<file path="config.mk">
export PLATFORM = asap7
export DESIGN_NAME = uart_line_capture
export DESIGN_NICKNAME = d
export VERILOG_FILES = /design/src/rtl/uart_line_capture_pkg.sv /design/src/rtl/uart_line_capture.sv
export SDC_FILE = /design/constraint.sdc
export NUM_CORES = 1
export LEC_CHECK = 0
export BUFFER_PORTS_ARGS = -buffer_cell BUFx2_ASAP7_75t_R
export CAP_MARGIN = 20
export CORE_UTILIZATION = 62
export CORNER = TC
export CTS_CLUSTER_SIZE = 20
export DETAILED_ROUTE_END_ITERATION = 12
export MAX_ROUTING_LAYER = M5
export PLACE_DENSITY = 0.95
export SLEW_MARGIN = 20
export SYNTH_ARGS = -nofsm -noshare
export SYNTH_HDL_FRONTEND = slang
export SYNTH_SLANG_ARGS = --single-unit
</file>
<file path="constraint.sdc">
# times in ps, capacitances in fF
create_clock -name clk -period 940 [get_ports clk]
set_input_delay 141 -clock clk [delete_from_list [all_inputs] [get_ports clk]]
set_output_delay 141 -clock clk [all_outputs]
set_load 1 [all_outputs]
</file>
<file path="src/rtl/uart_line_capture_pkg.sv">
// Shared character codes, terminator and state encodings for the UART command-line capture path.
// The byte classifier lives here so every consumer of the char stream agrees on the editing rules.
package uart_line_capture_pkg;

  localparam logic [7:0] CH_CR     = 8'h0D;
  localparam logic [7:0] CH_LF     = 8'h0A;
  localparam logic [7:0] CH_BS     = 8'h08;
  localparam logic [7:0] CH_DEL    = 8'h7F;
  localparam logic [7:0] CH_ESC    = 8'h1B;
  localparam logic [7:0] TERM_BYTE = 8'hFF;
  localparam int unsigned OUT_BASE = 128;

  typedef enum logic [1:0] {
    S_COLLECT = 2'd0,
    S_TERM    = 2'd1,
    S_LOCKED  = 2'd2
  } cap_state_t;

  typedef enum logic [1:0] {
    CC_PRINT = 2'd0,
    CC_ERASE = 2'd1,
    CC_EOL   = 2'd2,
    CC_DROP  = 2'd3
  } char_class_t;

  function automatic char_class_t classify(input logic [7:0] c);
    if (c == CH_ESC) return CC_DROP;
    if (c >= 8'h20 && c <= 8'h7E) return CC_PRINT;
    if (c == CH_BS || c == CH_DEL) return CC_ERASE;
    if (c == CH_CR || c == CH_LF) return CC_EOL;
    return CC_DROP;
  endfunction

endpackage

</file>
<file path="src/rtl/uart_line_capture.sv">
// Assembles one edited command line into BRAM, terminates it, pulses line_done and
// holds the line locked (ch_ready low) until the consumer returns line_ack.
module uart_line_capture
  import uart_line_capture_pkg::*;
#(
  parameter int unsigned       ADDR_W    = 8,
  parameter logic [ADDR_W-1:0] BASE_ADDR = '0,
  parameter int unsigned       MAX_LEN   = OUT_BASE - 1,
  parameter logic [7:0]        TERM      = TERM_BYTE
) (
  input  logic              clk,
  input  logic              rst,
  input  logic              ch_valid,
  input  logic [7:0]        ch_data,
  output logic              ch_ready,
  output logic [ADDR_W-1:0] bram_addr,
  output logic [7:0]        bram_din,
  output logic              bram_we,
  output logic              line_done,
  output logic [7:0]        line_len,
  output logic              overflow,
  input  logic              line_ack
);

  cap_state_t  state, state_nxt;
  logic [7:0]  wr_ptr;
  logic        cr_seen;
  logic        accept;
  logic        crlf_tail;
  logic        room;
  logic        eol_go;
  char_class_t cls;

  function automatic logic [ADDR_W-1:0] addr_of(input logic [7:0] p);
    return BASE_ADDR + ADDR_W'(p);
  endfunction

  assign ch_ready  = (state == S_COLLECT);
  assign accept    = ch_valid && (state == S_COLLECT);
  assign cls       = classify(ch_data);
  // An LF right after the CR that closed the previous line is the tail of a CRLF pair.
  assign crlf_tail = (ch_data == CH_LF) && cr_seen;
  assign room      = (wr_ptr < 8'(MAX_LEN));
  assign eol_go    = accept && (cls == CC_EOL) && !crlf_tail;

  always_ff @(posedge clk or posedge rst) begin
    if (rst) state <= S_COLLECT;
    else     state <= state_nxt;
  end

  always_comb begin
    state_nxt = state;
    case (state)
      S_COLLECT: if (eol_go) state_nxt = S_TERM;
      S_TERM:    state_nxt = S_LOCKED;
      S_LOCKED:  if (line_ack) state_nxt = S_COLLECT;
      default:   state_nxt = S_COLLECT;
    endcase
  end

  always_ff @(posedge clk or posedge rst) begin
    if (rst) begin
      wr_ptr    <= 8'd0;
      cr_seen   <= 1'b0;
      bram_addr <= BASE_ADDR;
      bram_din  <= 8'd0;
      bram_we   <= 1'b0;
      line_done <= 1'b0;
      line_len  <= 8'd0;
      overflow  <= 1'b0;
    end else begin
      bram_we   <= 1'b0;
      line_done <= 1'b0;
      case (state)
        S_COLLECT: begin
          if (accept) begin
            cr_seen <= 1'b0;
            case (cls)
              CC_PRINT: begin
                if (room) begin
                  bram_we   <= 1'b1;
                  bram_addr <= addr_of(wr_ptr);
                  bram_din  <= ch_data;
                  wr_ptr    <= wr_ptr + 8'd1;
                end else begin
                  overflow  <= 1'b1;
                end
              end
              // Erase only moves the pointer; the stale byte is overwritten or sits past the terminator.
              CC_ERASE: if (wr_ptr != 8'd0) wr_ptr <= wr_ptr - 8'd1;
              CC_EOL: begin
                if (!crlf_tail) begin
                  bram_we   <= 1'b1;
                  bram_addr <= addr_of(wr_ptr);
                  bram_din  <= TERM;
                  line_len  <= wr_ptr;
                  cr_seen   <= (ch_data == CH_CR);
                end
              end
              default: ;
            endcase
          end
        end
        S_TERM: begin
          line_done <= 1'b1;
          wr_ptr    <= 8'd0;
        end
        S_LOCKED: if (line_ack) overflow <= 1'b0;
        default: ;
      endcase
    end
  end

endmodule

</file>
## Word-level counts from Yosys, hierarchy flattened

Index checks and enable logic that the tools add are counted.

| cells by class | value |
|---|---|
| reduce and logical (&&, ||, !) cells | 20 |
| muxes and demuxes | 45 |
| bitwise logic cells | 1 |
| equality and inequality tests | 19 |
| add/subtract/negate cells | 2 |
| order comparisons | 3 |

Operators by type and width:

| operator | count |
|---|---|
| $pmux 8 s2 | 4 |
| $mux 8 | 7 |
| $eq 8x4->1 const B | 3 |
| $mux 1 | 21 |
| $mux 2 | 10 |
| $reduce_and 5->1 | 3 |
| $add 8x1->8 const B | 1 |
| $eq 8x5->1 const B | 1 |
| $eq 8x7->1 const B | 1 |
| $ge 8x6->1 const B | 1 |
| $le 8x7->1 const B | 1 |
| $lt 8x7->1 const B | 1 |
| $ne 2x2->1 const B | 4 |
| $reduce_bool 8->1 | 1 |
| $sub 8x1->8 const B | 1 |
| $ne 2x1->1 const B | 3 |
| $ne 3x3->1 const B | 2 |
| $pmux 2 s3 | 1 |
| $reduce_bool 2->1 | 3 |
| $logic_and 1x1->1 | 5 |
| $eq 2x1->1 const B | 2 |
| $eq 2x2->1 const B | 2 |
| $logic_not 2->1 | 2 |
| $pmux 1 s2 | 2 |
| 6 further kinds | 8 |

| storage, ports and cells | value |
|---|---|
| output and inout port bits | 28 |
| word-level logic and storage cells | 99 |
| register bits | 38 |
| bits of input ports | 12 |

## Logic depth before layout (Yosys ltp)

Gate-level depths: netlist of run 1.

| logic depth | value |
|---|---|
| depth in word-level cells | 18 |
| gate-level depth with buffers | 13 |
| mapped depth without buffers | 10 |

## Least setup slack after synthesis of run 1

No wires, ideal clock.

| timing path | value |
|---|---|
| kind | in2reg |
| start point | input port ch_data[1] |
| end point | register wr_ptr[6] |
| library setup time | 25.1 ps |
| path slack | 477.1 ps |
| data arrival time | 437.9 ps |
| path buffers | 3 |
| stages | 12 |
| required time | 914.9 ps |
| cells stage by stage | BUFx6f NAND2x1 OR5x1 OA21x2 INVx2 BUFx6f FAx1 BUFx2 OR4x1 OR3x1 AO211x2 AOI22x1 |

| between the ends | value |
|---|---|
| longest elaborated chain between the ends | 14 |
| elaborated cells on any way between the ends | 36 |
| those cells by class | order compare: 2; eq/ne: 9; mux: 20; reduce/logical: 5 |

Ends and longest elaborated chain:

| what | line | RTL |
|---|---|---|
| start: declaration | uart_line_capture.sv:14 | `input logic [7:0] ch_data,` |
| branches (longest 9 deep; another with $ge 8x6->1) | -- |  |
| $mux 2 (*) | uart_line_capture_pkg.sv:28 | `if (c >= 8'h20 && c <= 8'h7E) return CC_PRINT;` |
| $eq 2x1->1 or $logic_not 2->1 (tied branches) | uart_line_capture.sv:78 | `case (cls)` |
| $pmux 8 s2 | uart_line_capture.sv:78 |  |
| $mux 8 | uart_line_capture.sv:76 | `if (accept) begin` |
| $pmux 8 s2 | uart_line_capture.sv:74 | `case (state)` |
| end signal: assignment | uart_line_capture.sv:84 | `wr_ptr <= wr_ptr + 8'd1;` |
| end signal: assignment | uart_line_capture.sv:90 | `CC_ERASE: if (wr_ptr != 8'd0) wr_ptr <= wr_ptr - 8'd1;` |
| end: declaration | uart_line_capture.sv:26 | `logic [7:0] wr_ptr;` |

Mark *: on every way between the ends. The select of a mux whose other input is x is not followed.
A chain may end at the register's enable or synchronous reset.

## Worst setup path after layout of run 1

| timing path | value |
|---|---|
| start point | input port ch_data[2] |
| end point | register wr_ptr[4] |

Same word-level chain as after synthesis.

==> results of run 1 <==
==> state kept, by name (all words and copies together) (netlist names) <==
signal,flops
bram_addr,8
bram_din,8
bram_we,1
cr_seen,1
line_done,1
line_len,8
overflow,1
state,2
wr_ptr,8
==> area by class of cell <==
cell class | count | share of cell area
multi-input combinational | 142 | 0.391
sequential | 38 | 0.372
timing repair buffer | 40 | 0.0757
inverter | 48 | 0.0576
tie | 38 | 0.0429
tap | 52 | 0.0392
clock buffer | 8 | 0.0211
==> power by group <==
part           internal [W]   total, W  switching (W)
registers         0.0000476  0.0000583      0.0000106
clock network     0.0000144  0.0000294      0.0000149
logic             0.0000230  0.0000476      0.0000245
==> final timing paths <==
check,start,to,slack (ps),cells after the start
worst min register to register,cr_seen$_DFFE_PP0P_,cr_seen$_DFFE_PP0P_,54,1
worst max-delay path,ch_data[2],wr_ptr[4]$_DFFE_PP0P_,462,11
max in group asynchronous,rst,wr_ptr[3]$_DFFE_PP0P_,788,3
worst max register to register,wr_ptr[2]$_DFFE_PP0P_,bram_din[0]$_DFFE_PP0P_,568,7
min in group asynchronous,rst,bram_din[1]$_DFFE_PP0P_,121,3
worst min-delay path,cr_seen$_DFFE_PP0P_,cr_seen$_DFFE_PP0P_,54,1
==> cell usage in the layout, fill, tap and decap left out, types with 2 or more instances in the layout <==
| master | instances |
|---|---|
| INVx1 | 45 |
| BUFx2 | 45 |
| DFFASRHQNx1 | 38 |
| TIEHIx1 | 38 |
| OA21x2 | 26 |
| NAND2x1 | 18 |
| AO21x1 | 16 |
| NOR2x1 | 11 |
| OR3x1 | 10 |
| AND3x1 | 7 |
| OR4x1 | 6 |
| AND4x1 | 5 |
| AND2x2 | 5 |
| AOI22x1 | 5 |
| AND5x1 | 3 |
| OAI21x1 | 3 |
| OR4x2 | 3 |
| OR5x1 | 3 |
| OA211x2 | 3 |
| AO22x1 | 3 |
| INVx2 | 2 |
| AO211x2 | 2 |
| OA31x2 | 2 |
| AO32x1 | 2 |
==> kinds of logic after synthesis <==
family	share of synthesized area
other cells	0.00130
fa+ha+maj	0.00609
simple gates	0.227
compound gates	0.213
xor+xnor	0.00478
buf+inv	0.117
flops	0.430
==> stage by stage <==
stage          utilization  setup slack (ps)  cell area [sq um]  std cells  total power [W]
4_1_cts              0.756               469               38.7        366         0.000135
3_3_place_gp         0.740               425               37.9        358         0.000106
6_report             0.756               462               38.7        366         0.000135
3_5_place_dp         0.740               414               37.9        358         0.000107
2_1_floorplan            -               477               35.2        280        0.0000983
5_1_grt              0.756               454               38.7        366         0.000140
==> worst max-delay path, delay by kind of cell <==
family                     cells  cell delay, ps
AOI/OAI and AO/OA              5             162
adders and majority gates      1              75
buffers and inverters          2              53
and+or+nand+nor                3              89
==> per-layer routing <==
metal  part of all wire  vias to the layer above  wire length, um  GRT usage
M1                    -                      919                -          -
M2                 0.34                     1297              196      0.193
M3                 0.48                      184              278      0.159
M4                 0.13                       31               72     0.0291
M5                0.045                        0               26     0.0289
M6                    0                        0                0          -
M7                    0                        -                0          -
==> impl_results.md, run 1 <==
* Crit path DAT at 526 ps
* Slowest cell on crit path: FAx1
* CTS sink count at 38
* WS Path Type: in2reg
* Width of the die at 9.35 um
* DP HPWL at 439 um
* Avg Cell Area, Syn at 0.138 sq um
* Worst setup SP type: input pin
* Count leader, synth: INVx1
* Final wirelength at 574 um
* Pin count of the biggest net entering global routing at 39
* Distinct cell type count after synthesis at 38
* Final #Nets at 326
* Vias per inst at 6.64
* Diodes inserted at 0
* IO Count at 40
* Outcome: complete, no violations
* Placer congestion estimate at 0.569
* Max transition margin at 0.598
* Global-route usage over all layers at 0.109
* Final hold slack at 54.4 ps
* Share of cells above drive strength 1 at 0.312
* Skew-Pair Late Insertion Delay at 52 ps
* Crit-path max FO at 13
* Grt ovf at 0
* Die area at 87.5 sq um
* Core area at 51.2 sq um
* Antenna Nets Post-Route at 0
* Path category of the worst min-delay check: reg2reg
* Lkg Pwr at 26.5 nW
* Yosys top cell area share at 0.430
* # fillers at 260
* Remaining DRCs at 0
* Root buffer cell: BUFx2
* CTS tree: done
* Clk_skew at 4.24 ps
* RSZ-0062 raised after global routing: false
* Fmax at 2.09 GHz
* Sequential fraction of the synthesis area at 0.430
* FP Rows at 26
* Area Overhead vs Synth at 15.4%
* Post-synthesis async set-or-reset flop share at 1.00
* VDD IR max at 0.000940 V
* Pwr Density at 3490 mW/mm^2
* CTS resizes at 0
* Synth area leader: DFFASRHQNx1
* Via count at 2431
* Vias in the first global route at 2148
* Synth Register Bits at 38
* Synth cell count leaders: 45 x INVx1, 38 x DFFASRHQNx1, 26 x OA21x2
* Clock-pin slew on the worst setup and hold paths at 32 ps
* Main synth FF type: DFFASRHQNx1
* Max-Cap Viols at 0
* Hold Violations, Final at 0
* Die height at 9.35 um
* Netlist Area Pre-Place at 33.5 sq um
* Starting density of the core at 0.655
* CP peak stage delay at 75 ps
* Setup TNS at 0 ps
* Post-CTS Setup Repair Bufs at 0
* Most area-consuming cells after synthesis: DFFASRHQNx1 43%, OA21x2 7.9%, INVx1 5.9%
* Hold Buf Count CTS at 0
* Worst path cell trace: BUFx2 > NAND2x1 > OR5x1 > OA21x2 > INVx2 > FAx1 > NOR2x1 > OA211x2 > OA21x2 > AO221x1 > AO32x1
* Final period util at 0.509
* Detailed Routing Iterations Pass 1 at 4
* Min Tclk post-route at 478 ps
* Area occupied by registers at 14.4 sq um
* Clock Path Buffers at 2
* Final setup violation count at 0
* Final Slew Violations at 0
* Wire per inst at 1.57 um
* Port Buffers at 39
* Data required, critical path at 987 ps
* Critical Path Sink Type: register
* Multi-input logic area at 15.1 sq um
* Clock buffer count from CTS at 5
* DR iter-0 viols at 39
* Syn. warnings at 1
* H-tree depth at 2
* CP most frequent cell: OA21x2
* Syn Inst Count at 243
* Global-route wire length before repair at 965 um
* Worst-margin pin slew at 129 ps
Note: power is estimated with default switching activity, not from simulation.
==> run 2, diff against run 1 <==
--- a/config.mk
+++ b/config.mk
@@ -7,12 +7,12 @@
 export LEC_CHECK = 0
 export BUFFER_PORTS_ARGS = -buffer_cell BUFx2_ASAP7_75t_R
 export CAP_MARGIN = 20
-export CORE_UTILIZATION = 62
+export CORE_UTILIZATION = 52
 export CORNER = TC
 export CTS_CLUSTER_SIZE = 20
 export DETAILED_ROUTE_END_ITERATION = 12
 export MAX_ROUTING_LAYER = M5
-export PLACE_DENSITY = 0.95
+export PLACE_DENSITY = 0.88
 export SLEW_MARGIN = 20
 export SYNTH_ARGS = -nofsm -noshare
 export SYNTH_HDL_FRONTEND = slang
==> constraint.sdc (replaced) <==
# times in ps, capacitances in fF
create_clock -name clk -period 430 [get_ports clk]
set_input_delay 64.5 -clock clk [delete_from_list [all_inputs] [get_ports clk]]
set_output_delay 64.5 -clock clk [all_outputs]
set_load 1 [all_outputs]
==> impl_results.md, run 2 (synthesized netlist as in run 1, its figures left out) <==
* Crit path max-delay family: simple AND/OR/NAND/NOR gates
* Slowest cell on crit path: DFFASRHQNx1
* Wire per inst at 1.72 um
* Int Power at 0.000190 W
* Starting density of the core at 0.536
* Most common cell after layout, fill and taps aside: INVx1
* Placer congestion estimate at 0.550
* Die height at 10.0 um
* Psw at 0.000116 W
* RSZ-0062 raised after global routing: false
* Clock-pin slew on the worst setup and hold paths at 37 ps
* FP Rows at 29
* Hold Violations, Final at 0
* Share of power burned in registers at 0.384
* Max-Cap Viols at 0
* Remaining DRCs at 0
* Most frequent cells in the layout: 45 x INVx1, 44 x BUFx2, 38 x DFFASRHQNx1, 38 x TIEHIx1, 26 x OA21x2
* CTS resizes at 0
* Worst r2r src: wr_ptr[5]$_DFFE_PP0P_
* Clock buffer count from CTS at 5
* CTS tree: done
* Worst path cell trace: OR4x2 > OAI21x1 > OR5x1 > AND2x6 > INVx8 > OA21x2 > AO21x1
* Max transition margin at 0.548
* Diodes inserted at 0
* IO Count at 40
* Final wirelength at 649 um
* Setup TNS at 0 ps
* Hold EP: state[1]$_DFFE_PP0P_
* Final #Nets at 331
* Data required, critical path at 469 ps
* Hold Path Origin: line_ack
* Fmax at 2.83 GHz
* Critical Path Sink Type: register
* Worst setup SP type: register
* Pwr Density at 7780 mW/mm^2
* Skew-Pair Late Insertion Delay at 55 ps
* Multi-input logic area at 15.1 sq um
* Root buffer cell: BUFx2
* Area Overhead vs Synth at 17.3%
* # fillers at 353
* DP HPWL at 494 um
* Hold Buf Count CTS at 0
* Final setup violation count at 0
* Global-route usage over all layers at 0.107
* Min Tclk post-route at 353 ps
* WS Path Type: reg2reg
* Vias in the first global route at 2300
* Worst-margin pin slew at 145 ps
* Setup slack, reg-to-reg at 77 ps
* Clock Path Buffers at 2
* Die area at 101 sq um
* Final core occ at 0.629
* Port Buffers at 39
* CP Buf/Inv Count at 1
* Comb power frac at 0.393
* Detailed Routing Iterations Pass 1 at 2
* Share of cells above drive strength 1 at 0.323
* Lkg Pwr at 27.4 nW
* CP peak stage delay at 97 ps
* Outcome: complete, no violations
* DR iter-0 viols at 55
* Width of the die at 10.0 um
* Core area at 62.6 sq um
* Worst reg2reg path depth at 7
* CTS sink count at 38
* Final period util at 0.821
* Area occupied by registers at 14.4 sq um
* Clk_skew at 6.45 ps
* Crit-path max FO at 16
* Pin count of the biggest net entering global routing at 23
* Hold depth at 3
* Grt ovf at 0
* Path category of the worst min-delay check: in2reg
* H-tree depth at 2
* Via count at 2454
* Worst reg2reg endpoint: bram_din[2]$_DFFE_PP0P_
* Final Slew Violations at 0
* Clock power share at 0.223
* VDD IR max at 0.00186 V
* Crit path DAT at 392 ps
* Vias per inst at 6.51
* Antenna Nets Post-Route at 0
* Switching share of power at 0.378
* Post-CTS Setup Repair Bufs at 0
* Global-route wire length before repair at 1050 um
[run 2: cell types whose count changed in the layout (fill, tap and decap cells not counted), sizes merged]
cell | before | now
BUF | 48 | 52
INV | 48 | 49
[run 2: final cells by class]
cell class              count  share of cell area
clock buffers               7              0.0196
clock inverters             1             0.00185
inverters                  48              0.0567
well taps                  58              0.0430
multi-input cells         142               0.385
repair buffers             45              0.0856
flip-flops and latches     38               0.366
tie cells                  38              0.0422
[run 2: how the worst max path moves through the flow]
stage,end,start,cells after the start
detailed placement,wr_ptr[4]$_DFFE_PP0P_,ch_data[2],11
global placement,wr_ptr[4]$_DFFE_PP0P_,ch_data[2],11
finish,bram_din[2]$_DFFE_PP0P_,wr_ptr[5]$_DFFE_PP0P_,7
CTS,bram_din[2]$_DFFE_PP0P_,wr_ptr[5]$_DFFE_PP0P_,7
floorplan,wr_ptr[6]$_DFFE_PP0P_,ch_data[1],12
global route,bram_din[1]$_DFFE_PP0P_,wr_ptr[5]$_DFFE_PP0P_,7
[run 2: through the flow]
stage	area, sq um	hold WS (ps)	power (W)	cells	worst slack (ps)
2_1_floorplan	35.2	53.8	0.000215	280	43.6
3_3_place_gp	38.5	55.5	0.000238	369	53.0
3_5_place_dp	38.5	56.4	0.000240	369	42.6
4_1_cts	39.4	25.5	0.000306	377	77.7
5_1_grt	39.4	24.4	0.000316	377	65.3
6_report	39.4	26.5	0.000306	377	76.9
[run 2: routing by layer]
metal  GRT usage  routed length [um]
M3         0.174                 335
M5        0.0196                  17
M4        0.0269                  70
M6             -                   0
M2         0.178                 226
M7             -                   0
[run 2: worst reg2reg max path, delay by kind of cell, from the launching register on]
family,cells,stage delay (ps)
simple gates,3,163
flops,1,97
compound gates,3,60
buf+inv,1,17
[run 2: power by group through the flow]
stage	logic (W)	registers, W	clock network [W]
6_report	0.000120	0.000118	0.0000683
3_3_place_gp	0.000118	0.000120	0
5_1_grt	0.000126	0.000119	0.0000718
4_1_cts	0.000120	0.000117	0.0000687
2_1_floorplan	0.0000995	0.000115	0
3_5_place_dp	0.000120	0.000120	0
